### src/rtl/ex_stage.sv
// Execute stage: ALU, branch-target adder and destination select,
// registered into the EX/MEM latch with stall and flush control.
module ex_stage #(
  parameter int DW = 32,
  parameter int RW = 5
) (
  input  logic          clk,
  input  logic          rst,
  input  logic          stall,
  input  logic          flush,
  input  logic          valid_in,
  input  logic [1:0]    WB_in,
  input  logic [2:0]    M_in,
  input  logic [3:0]    exe_in,
  input  logic [DW-1:0] NPC_in,
  input  logic [DW-1:0] RD1_in,
  input  logic [DW-1:0] RD2_in,
  input  logic [DW-1:0] Sign_in,
  input  logic [RW-1:0] Instr_20_16_in,
  input  logic [RW-1:0] Instr_15_11_in,
  output logic          valid_out,
  output logic [1:0]    WB_out,
  output logic [2:0]    M_out,
  output logic [DW-1:0] branch_target,
  output logic          zero,
  output logic [DW-1:0] alu_result,
  output logic [DW-1:0] RD2_out,
  output logic [RW-1:0] dest_out
);

  typedef enum logic [2:0] {
    OP_ADD,
    OP_SUB,
    OP_AND,
    OP_OR,
    OP_SLT,
    OP_NONE
  } alu_op_e;

  alu_op_e       op;
  logic [DW-1:0] opb;
  logic [DW-1:0] alu;
  logic [DW-1:0] bt;
  logic [RW-1:0] dst;

  logic          valid_q, valid_d;
  logic [1:0]    wb_q, wb_d;
  logic [2:0]    m_q, m_d;
  logic [DW-1:0] bt_q, bt_d;
  logic          zero_q, zero_d;
  logic [DW-1:0] alu_q, alu_d;
  logic [DW-1:0] rd2_q, rd2_d;
  logic [RW-1:0] dst_q, dst_d;

  assign opb = exe_in[0] ? Sign_in : RD2_in;
  assign dst = exe_in[3] ? Instr_15_11_in : Instr_20_16_in;
  assign bt  = NPC_in + (Sign_in << 2);

  // ALU control: ALUOp selects fixed op or funct decode
  always_comb begin
    op = OP_NONE;
    case (exe_in[2:1])
      2'b00: op = OP_ADD;
      2'b01: op = OP_SUB;
      2'b10: begin
        case (Sign_in[5:0])
          6'b100000: op = OP_ADD;
          6'b100010: op = OP_SUB;
          6'b100100: op = OP_AND;
          6'b100101: op = OP_OR;
          6'b101010: op = OP_SLT;
          default:   op = OP_NONE;
        endcase
      end
      default: op = OP_NONE;
    endcase
  end

  // ALU datapath; add/sub wrap, SLT is signed
  always_comb begin
    alu = '0;
    case (op)
      OP_ADD: alu = RD1_in + opb;
      OP_SUB: alu = RD1_in - opb;
      OP_AND: alu = RD1_in & opb;
      OP_OR:  alu = RD1_in | opb;
      OP_SLT: alu = {{(DW-1){1'b0}},
                     $signed(RD1_in) < $signed(opb)};
      default: alu = '0;
    endcase
  end

  // EX/MEM next state: flush over stall over load
  always_comb begin
    valid_d = valid_q;
    wb_d    = wb_q;
    m_d     = m_q;
    bt_d    = bt_q;
    zero_d  = zero_q;
    alu_d   = alu_q;
    rd2_d   = rd2_q;
    dst_d   = dst_q;
    if (flush) begin
      valid_d = 1'b0;
      wb_d    = '0;
      m_d     = '0;
      bt_d    = '0;
      zero_d  = 1'b0;
      alu_d   = '0;
      rd2_d   = '0;
      dst_d   = '0;
    end else if (!stall) begin
      valid_d = valid_in;
      wb_d    = valid_in ? WB_in : 2'b00;
      m_d     = valid_in ? M_in : 3'b000;
      bt_d    = bt;
      zero_d  = (alu == '0);
      alu_d   = alu;
      rd2_d   = RD2_in;
      dst_d   = dst;
    end
  end

  // EX/MEM latch with asynchronous clear
  always_ff @(posedge clk or posedge rst) begin
    if (rst) begin
      valid_q <= 1'b0;
      wb_q    <= '0;
      m_q     <= '0;
      bt_q    <= '0;
      zero_q  <= 1'b0;
      alu_q   <= '0;
      rd2_q   <= '0;
      dst_q   <= '0;
    end else begin
      valid_q <= valid_d;
      wb_q    <= wb_d;
      m_q     <= m_d;
      bt_q    <= bt_d;
      zero_q  <= zero_d;
      alu_q   <= alu_d;
      rd2_q   <= rd2_d;
      dst_q   <= dst_d;
    end
  end

  assign valid_out     = valid_q;
  assign WB_out        = wb_q;
  assign M_out         = m_q;
  assign branch_target = bt_q;
  assign zero          = zero_q;
  assign alu_result    = alu_q;
  assign RD2_out       = rd2_q;
  assign dest_out      = dst_q;

endmodule

### config.mk
export PLATFORM = ihp-sg13g2
export DESIGN_NAME = ex_stage
export DESIGN_NICKNAME = d
export VERILOG_FILES = /design/src/rtl/ex_stage.sv
export SDC_FILE = /design/constraint.sdc
export NUM_CORES = 1
export LEC_CHECK = 0
export ABC_CLOCK_PERIOD_IN_PS = 2700
export BUFFER_PORTS_ARGS = -buffer_cell sg13g2_buf_2
export CAP_MARGIN = 20
export CORE_MARGIN = 35
export CORE_UTILIZATION = 25
export CTS_BUF_LIST = sg13g2_buf_8
export DETAILED_ROUTE_END_ITERATION = 6
export SYNTH_ARGS = -nofsm -noshare
export SYNTH_HDL_FRONTEND = slang
export SYNTH_SLANG_ARGS = --single-unit
### constraint.sdc
create_clock -name clk -period 2.7 [get_ports clk]
set_input_delay 0.135 -clock clk [delete_from_list [all_inputs] [get_ports clk]]
set_output_delay 0.135 -clock clk [all_outputs]
set_load 0.01 [all_outputs]
==> summary.md, run 1 <==
| Metric | Value |
|---|---|
| H-tree depth | `4` |
| Die Y-Extent | `354.8 um` |
| Post-synth top cells | `nand2_1 (245), a21oi_1 (198), nor2_1 (171)` |
| Root buf cell | `buf_8` |
| # clock sinks | `108` |
| Syn_nets | `1832` |
| Part of the Yosys area used for sequential elements | `0.2610` |
| PortBufs | `259` |
| Crit path DAT | `2.94 ns` |
| Post-route cell area | `24820 um2` |
| Core Region | `79620 um2` |
| Hold Path Depth | `2` |
| DRC viols | `0` |
| Cell accounting for the most synthesized area | `dfrbpq_1` |
| Post-Syn Area | `20270 um2` |
| Worst path required time | `2.83 ns` |
| Hold WC Path Type | `input pin to register` |
| Failing checks | `fanout limit, setup timing` |
| Hold_buf cts | `0` |
| Top cells by area, synth | `dfrbpq_1 (26%), a21oi_1 (8.9%), nand2_1 (8.8%)` |
| Fin. max-slew vios | `0` |
| Post-route ant nets | `0` |
| Share of post-route cells with drive strength above 1 | `0.1723` |
| Cts bufs inserted | `17` |
| FF+latch area | `5291 um2` |
| RSZ-0062 raised after global routing | `true` |
| Synthesis-stage register bit count | `108` |
| Nets | `2344` |
| Yosys Warn Count | `1` |
| Max clock buf depth | `2` |
| Hold WS | `0.05146 ns` |
| Initial core utilization | `0.2546` |
| Setup Skew | `0 ns` |
| First-pass detailed-route iteration total | `5` |
| Post-synth top flop | `dfrbpq_1` |
| Cells after synthesis | `1680` |
| Ports | `260` |
| Vias | `13410` |
| Most common cell on crit path | `buf_1` |
| Worst Tran Pin Value | `0.4315 ns` |
| Final Hold Viols | `0` |
| First-pass GRT wire length | `100800 um` |
| Avg Vias per Cell | `6.113` |
| Startpoint Class | `input pin` |
| Power density cells | `197.5 nW/um2` |
| Int Pwr | `3.474 mW` |
| Clock transition at the registers of the reported paths | `0.04 ns` |
| Pins over their fanout limit | `1` |
| Area grow syn2layout | `22.44%` |
| Fmax | `355.2 MHz` |
| Overall Global Routing Usage | `0.07032` |
| Final Total Pwr | `4.901 mW` |
| Outcome | `finished, violations left` |
| Critical setup path kind | `input pin to register` |
| Combinational power share | `0.336` |
| Number of library cell types mapped by synthesis | `39` |
| Total routed wirelength | `70420 um` |
| Net Sw Frac | `0.2906` |
| Slowest cell on crit path | `mux2_2` |
| Post-DR wirelength/cell | `32.10 um` |
| Die width | `354.8 um` |
| Mean Syn Cell Area | `12.07 um2` |
| Leak pwr | `3520 nW` |
| Row count | `74` |
| Final period utilization | `1.043` |
| Top-count cell post-synth | `nand2_1` |
| Min cycle time layout | `2.815 ns` |
| Net Switching | `1.424 mW` |
| Worst Path Max Fanout | `7` |
| Largest net degree at the start of global routing | `17` |
| R2R depth | `3` |
| CP peak stage delay | `0.22 ns` |
| Clock share of power | `0.186` |
| Vias in the first global route | `13600` |
| Critical Path Sink Type | `register` |
| Filler cells | `5508` |
| CTS tree | `done` |
| Flop pwr share | `0.478` |
| Multi-input gate area | `12960 um2` |
| Die area | `125900 um2` |
| Tap Cells | `0` |
| Number of max-cap violations | `0` |
| GPL Wtd Cong | `0.6182` |
| HPWL after DPL | `60540 um` |
| Maximum vdd drop | `5.146 mV` |
| Final-report setup violation count | `1` |
| Setup TNS | `-0.1154 ns` |
| Initial antenna violation count | `0` |
| Later-pin clock latency in the skew report | `0.24 ns` |
| Share of the synthesized area in the top cell type | `0.2610` |
| Headroom to the max-slew limit | `0.8279` |
| ANT cells | `0` |
| Final worst setup slack | `-0.1154 ns` |
| Gr ovfl total | `0` |
| DP Area | `23790 um2` |
| 1st-iter DRT viols | `827` |
power groups by stage:
| stage | logic, mW | registers, mW | clock network (mW) |
|---|---|---|---|
| after floorplan | 0.967 | 2.39 | 0 |
| after global placement | 1.53 | 2.36 | 0 |
| after detailed placement | 1.56 | 2.36 | 0 |
| after CTS | 1.61 | 2.34 | 0.924 |
| after global routing | 1.81 | 2.35 | 0.986 |
| final | 1.65 | 2.34 | 0.914 |
area by class of cell:
class	count	area share
timing repair buffer	705	0.2352
sequential	108	0.2132
inverter	57	0.01250
clock inverter	4	0.0008772
multi-input combinational	1303	0.5222
clock buffer	17	0.01615
kinds of logic after synthesis:
family	Yosys count	share of synthesized area
AND/OR/NAND/NOR	693	0.2891
AO/OA/AOI/OAI	453	0.2232
buffers and inverters	269	0.1068
XOR/XNOR	116	0.08306
flip-flops	108	0.2610
multiplexers	41	0.03688
worst max-delay path: cells and delay by family:
family	cells	cell delay [ns]
and+or+nand+nor	10	1.32
buffers and inverters	16	1.13
AOI/OAI and AO/OA	2	0.15
muxes	1	0.22
per-stage QoR:
stage / utilization / std cells / worst slack (ns)
after global routing: 0.3117 / 2194 / -0.2351
after CTS: 0.3095 / 2184 / 0.001128
after detailed placement: 0.2988 / 2126 / -0.5879
after floorplan: - / 1680 / -0.02145
final: 0.3117 / 2194 / -0.1154
after global placement: 0.2988 / 2126 / -0.5683
sequential cells by signal (all words and copies together), names as in the netlist:
register and count:
M_out 3, RD2_out 32, WB_out 2, alu_result 32, branch_target 32, dest_out 5, valid_out 1, zero 1
layer usage:
| layer | wire length (um) | global-route usage | up-vias |
|---|---|---|---|
| Metal1 | - | - | 6759 |
| Metal2 | 27810 | 0.1310 | 6186 |
| Metal3 | 40250 | 0.1469 | 453 |
| Metal4 | 2198 | 0.0004951 | 14 |
| Metal5 | 169 | 0.0002957 | - |
what timing repair did:
action                                 4_1_cts  5_1_grt
gates cloned                                 0        0
pin swaps                                   49       40
gates resized for setup                     27       18
endpoints found under the hold margin        0        0
setup endpoints to repair                    7        9
setup buffers                               40       16
path summary, 6_finish.rpt:
check | start | to | slack [ns]
worst max-delay path | exe_in[0] | zero | -0.12
worst min-delay path | flush | RD2_out[16] | 0.05
worst max register to register | alu_result[28] | alu_result[28] | 2.18
worst min register to register | RD2_out[19] | RD2_out[19] | 0.29
max in group asynchronous | rst | alu_result[10] | 1.65
min in group asynchronous | rst | branch_target[19] | 0.46
placed cells by master, fill, tap and decap left out, types with 12 or more instances in the layout:
cell type,synthesis,layout
nand2_1,245,245
a21o_1,38,38
a21oi_1,198,195
nor2b_1,27,27
xor2_1,27,27
o21ai_1,140,140
inv_1,57,61
nand2b_1,30,30
dfrbpq_1,108,108
buf_2,24,301
mux2_1,39,33
nor4_2,6,12
xnor2_1,89,89
nand4_1,21,21
buf_1,169,393
buf_8,8,24
or2_1,14,14
and2_1,41,41
nand3_1,36,36
nor3_1,44,39
a221oi_1,31,31
a22oi_1,39,39
nor2_1,171,167
(Power assumes the default switching activity.)
==> run 2: changes to the inputs <==
==> constraint.sdc (replaced) <==
create_clock -name clk -period 2.7 [get_ports clk]
set_input_delay 0.405 -clock clk [delete_from_list [all_inputs] [get_ports clk]]
set_output_delay 0.405 -clock clk [all_outputs]
set_load 0.01 [all_outputs]
==> summary.md, run 2 (synthesis gave the netlist of run 1 again) <==
| Metric | Value |
|---|---|
| Outcome | `finished, violations left` |
| Failing checks | `fanout limit, setup timing` |
| Row count | `74 (unchanged)` |
| Final period utilization | `1.114 (+0.07161)` |
| CP bufs+invs | `4 (-12)` |
| HP Start | `branch_target[24]` |
| CP peak stage delay | `0.25 ns (+0.03 ns)` |
| Initial core utilization | `0.2546 (unchanged)` |
| Slowest cell on crit path | `a221oi_1` |
| Pins over their fanout limit | `1 (unchanged)` |
| Hold WC Path Type | `register to register` |
| Worst Path Max Fanout | `7 (unchanged)` |
| Avg Vias per Cell | `5.955 (-2.6%)` |
| ANT cells | `0 (unchanged)` |
| Hold_buf cts | `0 (unchanged)` |
| Fin. max-slew vios | `0 (unchanged)` |
| Cell family with the largest share of critical-path delay | `compound AO/OA/AOI/OAI gates` |
| Total routed wirelength | `71610 um (+1.7%)` |
| Power density cells | `192.3 nW/um2 (-2.6%)` |
| Metal4 routed WL | `2354 um (+7.1%)` |
| Critical Path Sink Type | `register` |
| Largest net degree at the start of global routing | `17 (unchanged)` |
| Share of post-route cells with drive strength above 1 | `0.1820 (+0.009727)` |
| # clock sinks | `108 (unchanged)` |
| Most common cell on crit path | `a221oi_1` |
| Overall Global Routing Usage | `0.07103 (+0.0007162)` |
| 1st-iter DRT viols | `825 (-0.24%)` |
| First-pass detailed-route iteration total | `5 (unchanged)` |
| HPWL after DPL | `61640 um (+1.8%)` |
| Worst R2R Start | `branch_target[30]` |
| H-tree depth | `4 (unchanged)` |
| RSZ-0062 raised after global routing | `true` |
| Setup TNS | `-1.376 ns (-1.260 ns)` |
| Hold Crit Endpoint | `branch_target[24]` |
| Tap Cells | `0 (unchanged)` |
| Filler cells | `5488 (-0.36%)` |
| Die width | `354.8 um (unchanged)` |
| Initial antenna violation count | `0 (unchanged)` |
| Area grow syn2layout | `28.18%` |
| Max clock buf depth | `2 (unchanged)` |
| Root buf cell | `buf_8` |
| Clock transition at the registers of the reported paths | `0.04 ns (about the same)` |
| Min cycle time layout | `3.009 ns (+0.1934 ns)` |
| PortBufs | `259 (unchanged)` |
| Startpoint Class | `input pin` |
| Final Hold Viols | `0 (unchanged)` |
| GPL Wtd Cong | `0.6135 (-0.76%)` |
| Commonest non-fill, non-tap cell in the layout | `buf_1` |
| Pre-CTS WS | `-0.7782 ns (-0.1903 ns)` |
| Crit path cell chain | `buf_16 -> buf_2 -> mux2_2 -> a21oi_1 -> o21ai_1 -> a221oi_1 -> nand3b_1 -> a21o_2 -> buf_1 -> buf_8 -> nand4_1 -> nand3_1 -> a221oi_1 -> nor2_2 -> xnor2_1 -> a221oi_1 -> nand4_1 -> nor4_2 -> and4_1 -> nand3b_1 -> o21ai_1` |
| Gr ovfl total | `0 (unchanged)` |
| Worst path required time | `2.82 ns (about the same)` |
| Vias | `13770 (+2.7%)` |
| Nets | `2463 (+5.1%)` |
| Maximum vdd drop | `5.106 mV (-0.77%)` |
| Vias in the first global route | `13730 (+0.93%)` |
| Post-DR wirelength/cell | `30.96 um (-3.5%)` |
| Final-report setup violation count | `10 (+9)` |
| Critical setup path kind | `input pin to register` |
| Headroom to the max-slew limit | `0.8841 (+0.05621)` |
| Final worst setup slack | `-0.3088 ns (-0.1934 ns)` |
| Hold Path Depth | `2 (unchanged)` |
| CTS tree | `done` |
| Crit path DAT | `3.13 ns (+0.19 ns)` |
| Most frequent cells in the layout | `buf_1 (492), buf_2 (311), nand2_1 (241), a21oi_1 (190), nor2_1 (164)` |
| Metal2 Routed Length | `28880 um (+3.9%)` |
| Fmax | `332.4 MHz (-6.4%)` |
| Number of max-cap violations | `0 (unchanged)` |
| Leak pwr | `3457 nW (-1.8%)` |
| Ports | `260 (unchanged)` |
| Metal3 WL post-DR | `40370 um (+0.31%)` |
| First-pass GRT wire length | `102200 um (+1.3%)` |
| DRC viols | `0 (unchanged)` |
| R2R depth | `3 (unchanged)` |
| Later-pin clock latency in the skew report | `0.24 ns (about the same)` |
| Worst Tran Pin Value | `0.2906 ns (-0.1410 ns)` |
| Die Y-Extent | `354.8 um (unchanged)` |
| Die area | `125900 um2 (unchanged)` |
| Cts bufs inserted | `17 (unchanged)` |
| Core Region | `79620 um2 (unchanged)` |
| Reg2Reg Setup Slack | `2.17 ns (about the same)` |
| Post-route ant nets | `0 (unchanged)` |
| R2R Path End | `branch_target[30]` |
| Setup Skew | `0 ns (unchanged)` |
[run 2: worst min-delay path, stage by stage (launching register included)]
cell	delay [ns]
dfrbpq_1	0.18
nand2_1	0.03
a21oi_1	0.05
[run 2: timing repair]
| action | in CTS | in global routing |
|---|---|---|
| gates resized for setup | 36 | 49 |
| endpoints found under the setup margin | 14 | 20 |
| hold endpoints to repair | 0 | 0 |
| setup buffers | 32 | 26 |
| pin swaps | 66 | 61 |
[run 2: how the worst max path moves through the flow]
stage / startpoint / endpoint / slack, ns / cells after the start
CTS: exe_in[0] / zero / -0.21 / 20
floorplan: exe_in[0] / zero / -0.29 / 23
finish: exe_in[0] / zero / -0.31 / 21
global placement: exe_in[0] / zero / -0.70 / 19
global route: exe_in[0] / zero / -0.43 / 20
detailed placement: exe_in[0] / zero / -0.78 / 19
[run 2: through the flow]
step	std cells	instance area (um2)	hold WS [ns]	utilization	total power, mW
floorplan	1680	20290	0.2981	-	3.354
global placement	2239	24650	0.2819	0.3096	3.935
detailed placement	2239	24650	0.2867	0.3096	3.974
CTS	2291	25540	0.2924	0.3208	4.947
global route	2313	25990	0.2856	0.3264	5.237
finish	2313	25990	0.2951	0.3264	4.997
[run 2: final cells by class]
cell class,count,area (um2),share of cell area
Timing Repair Buffer,824,6886,0.2650
Clock inverter,4,21.77,0.0008379
Clock buffer,17,401.0,0.01543
Multi-Input combinational cell,1303,13080,0.5032
Inverter,57,310.3,0.01194
Sequential cell,108,5291,0.2036
[run 2: per-layer routing]
metal | vias to the layer above | global-route usage | part of all wire
Metal5 | - | 0 | 0.00011
Metal4 | 2 | 0.0001320 | 0.033
Metal1 | 6995 | - | -
Metal3 | 457 | 0.1467 | 0.56
Metal2 | 6319 | 0.1351 | 0.40
[run 2: power breakdown]
part           internal, mW  switching, mW
Clock                 0.465          0.451
Sequential             2.30         0.0412
Combinational         0.765          0.970
==> run 3: changes to the inputs <==
- ABC_AREA: not set -> 1
==> summary.md, run 3 <==
| Metric | Value |
|---|---|
| Outcome | `finished, violations left` |
| Failing checks | `fanout limit, setup timing` |
| Fin. max-slew vios | `0 (unchanged)` |
| Avg Vias per Cell | `5.496 (-7.7%)` |
| Pins over their fanout limit | `1 (unchanged)` |
| Core Region | `63830 um2 (-20%)` |
| Maximum vdd drop | `5.250 mV (+2.8%)` |
| Overall Global Routing Usage | `0.07791 (+0.006879)` |
| Startpoint Class | `input pin` |
| Multi-input gate area | `9671 um2 (-26%)` |
| Ports | `260 (unchanged)` |
| Final worst setup slack | `-0.7470 ns (-0.4382 ns)` |
| Die area | `106200 um2 (-16%)` |
| 1st-iter DRT viols | `732 (-11%)` |
| Setup TNS | `-11.57 ns (-10.20 ns)` |
| Tap Cells | `0 (unchanged)` |
| FF+latch area | `5291 um2 (unchanged)` |
| Headroom to the max-slew limit | `0.8539 (-0.03018)` |
| Hold WC Path Type | `register to register` |
| Post-synth top cells | `nand2_1 (314), inv_1 (209), o21ai_1 (186)` |
| Worst path required time | `2.83 ns (about the same)` |
| Crit path DAT | `3.58 ns (+0.45 ns)` |
| Final-report setup violation count | `26 (+16)` |
| Filler cells | `4315 (-21%)` |
| Later-pin clock latency in the skew report | `0.24 ns (about the same)` |
| Reg2Reg Setup Slack | `2.20 ns (+0.03 ns)` |
| GR Util Metal4 | `0.003607 (+0.003475)` |
| Metal2 Routed Length | `31550 um (+9.3%)` |
| Share of post-route cells with drive strength above 1 | `0.2328 (+0.05074)` |
| DP Area | `21810 um2 (-11%)` |
| Cells after synthesis | `1446 (-14%)` |
| Post-synth top flop | `dfrbpq_1` |
| Most common cell on crit path | `nand3_1` |
| Pre-CTS WS | `-1.002 ns (-0.2242 ns)` |
| Mean Syn Cell Area | `11.33 um2 (-6.1%)` |
| CP bufs+invs | `5 (+1)` |
| Hold_buf cts | `0 (unchanged)` |
| Top-count cell post-synth | `nand2_1` |
| Syn_nets | `1598 (-13%)` |
| ANT cells | `0 (unchanged)` |
| Worst Tran Pin Value | `0.3662 ns (+0.07566 ns)` |
| Top cells by area, synth | `dfrbpq_1 (32%), nand2_1 (14%), o21ai_1 (10%)` |
| Critical setup path kind | `input pin to register` |
| Number of library cell types mapped by synthesis | `34 (-13%)` |
| Min cycle time layout | `3.447 ns (+0.4382 ns)` |
| Cell family with the largest share of critical-path delay | `simple AND/OR/NAND/NOR gates` |
| Final period utilization | `1.277 (+0.1623)` |
| Part of the Yosys area used for sequential elements | `0.3231 (+0.06207)` |
| Metal4 routed WL | `3579 um (+52%)` |
| # clock sinks | `108 (unchanged)` |
| GR Util Metal3 | `0.1244 (-0.02230)` |
| Synthesis-stage register bit count | `108 (unchanged)` |
| Die Y-Extent | `325.9 um (-8.1%)` |
| Fin cells | `2320 (+0.30%)` |
| Final Hold Viols | `0 (unchanged)` |
| Power density cells | `192.8 nW/um2 (+0.27%)` |
| Gr ovfl total | `0 (unchanged)` |
| Setup Skew | `0 ns (unchanged)` |
| Share of the synthesized area in the top cell type | `0.3231 (+0.06207)` |
| Post-DR wirelength/cell | `27.39 um (-12%)` |
| Post-route cell area | `24000 um2 (-7.7%)` |
| RSZ-0062 raised after global routing | `true` |
| Post-Syn Area | `16380 um2 (-19%)` |
| CTS tree | `done` |
| Vias in the first global route | `12640 (-7.9%)` |
| DRC viols | `0 (unchanged)` |
| Clock transition at the registers of the reported paths | `0.03 ns (about the same)` |
| Commonest non-fill, non-tap cell in the layout | `buf_1` |
| Worst Path Max Fanout | `3 (-4)` |
| HPWL after DPL | `51180 um (-17%)` |
| Placed cell count | `2134 (-4.7%)` |
| Fmax | `290.1 MHz (-13%)` |
| Row count | `66 (-11%)` |
| Largest net degree at the start of global routing | `17 (unchanged)` |
| Slowest cell on crit path | `nand3b_1` |
| GPL Wtd Cong | `0.5618 (-8.4%)` |
| Number of max-cap violations | `0 (unchanged)` |
| Cts bufs inserted | `17 (unchanged)` |
| Post-route ant nets | `0 (unchanged)` |
| Metal3 WL post-DR | `28370 um (-30%)` |
| Cell accounting for the most synthesized area | `dfrbpq_1` |
| PortBufs | `259 (unchanged)` |
| First-pass GRT wire length | `93660 um (-8.3%)` |
| Initial antenna violation count | `0 (unchanged)` |
| Initial core utilization | `0.2566 (+0.001966)` |
| Total routed wirelength | `63540 um (-11%)` |
| Critical Path Sink Type | `register` |
| H-tree depth | `4 (unchanged)` |
| Hold WS | `0.2920 ns (-0.003102 ns)` |
| Vias | `12750 (-7.4%)` |
| Leak pwr | `2592 nW (-25%)` |
| Nets | `2470 (+0.28%)` |
| Final Total Pwr | `4.627 mW (-7.4%)` |
| Die width | `325.9 um (-8.1%)` |
| Yosys Warn Count | `1 (unchanged)` |
| CP peak stage delay | `0.15 ns (-0.10 ns)` |
| Layout Utilization | `0.3759 (+0.04957)` |
| Root buf cell | `buf_8` |
| Area grow syn2layout | `46.52%` |
| First-pass detailed-route iteration total | `5 (unchanged)` |
| Gr busiest metal | `Metal2` |
| Most frequent cells in the layout | `buf_1 (572), buf_2 (305), nand2_1 (275), inv_1 (210), o21ai_1 (186)` |
| Max clock buf depth | `2 (unchanged)` |
| Metal2 Track Usage GR | `0.1901 (+0.05502)` |
-- run 3: cell count changes after synthesis, sizes merged, moves of 31 or more --
cell    delta
a21oi    -127
nor3      -46
buf      -171
a21o      -32
a221oi    -31
o21ai     +46
nand3     +78
inv      +159
xnor2     -79
mux2      -41
nand2    +145
-- run 3: path summary, 6_finish.rpt --
kind | from | end | cells past startpoint
max in group asynchronous | rst | branch_target[7] | 5
worst min register to register | branch_target[5] | branch_target[5] | 2
worst max-delay path | Sign_in[1] | branch_target[30] | 39
worst max register to register | alu_result[13] | alu_result[13] | 2
worst min-delay path | branch_target[5] | branch_target[5] | 2
min in group asynchronous | rst | dest_out[3] | 2
-- run 3: cell families (layout without fill, tap and decap cells) --
| group | after synthesis | after routing | share of synthesized area |
|---|---|---|---|
| buf+inv | 258 | 1132 | 0.1061 |
| compound gates | 279 | 279 | 0.1581 |
| xor+xnor | 12 | 12 | 0.01064 |
| simple gates | 789 | 789 | 0.4021 |
| flops | 108 | 108 | 0.3231 |
-- run 3: cell type report --
| class | instances | share of cell area |
|---|---|---|
| clock buffer | 17 | 0.01671 |
| clock inverter | 4 | 0.0009074 |
| inverter | 216 | 0.05036 |
| multi-input combinational | 1080 | 0.4030 |
| sequential | 108 | 0.2205 |
| timing repair buffer | 895 | 0.3085 |
-- run 3: metal layers --
metal | vias to the layer above | part of all wire
Metal2 | 5832 | 0.50
Metal4 | 2 | 0.056
Metal1 | 6393 | -
Metal3 | 524 | 0.45
Metal5 | - | 0.00049
-- run 3: timing repair --
action / CTS / global route
setup buffers: 308 / 57
cloned: 0 / 0
setup endpoints to repair: 21 / 35
resized for setup: 36 / 83
pin swaps: 30 / 63
-- run 3: worst register-to-register path, stage delays in order, from the launching register on --
cell and delay, ns:
dfrbpq_1 0.24, nand2_1 0.09, o21ai_1 0.05
-- run 3: where the power goes --
part	total [mW]	internal, mW	switching, mW
logic	1.38	0.616	0.767
registers	2.33	2.29	0.0363
clock network	0.913	0.465	0.446
total	4.63	3.37	1.25
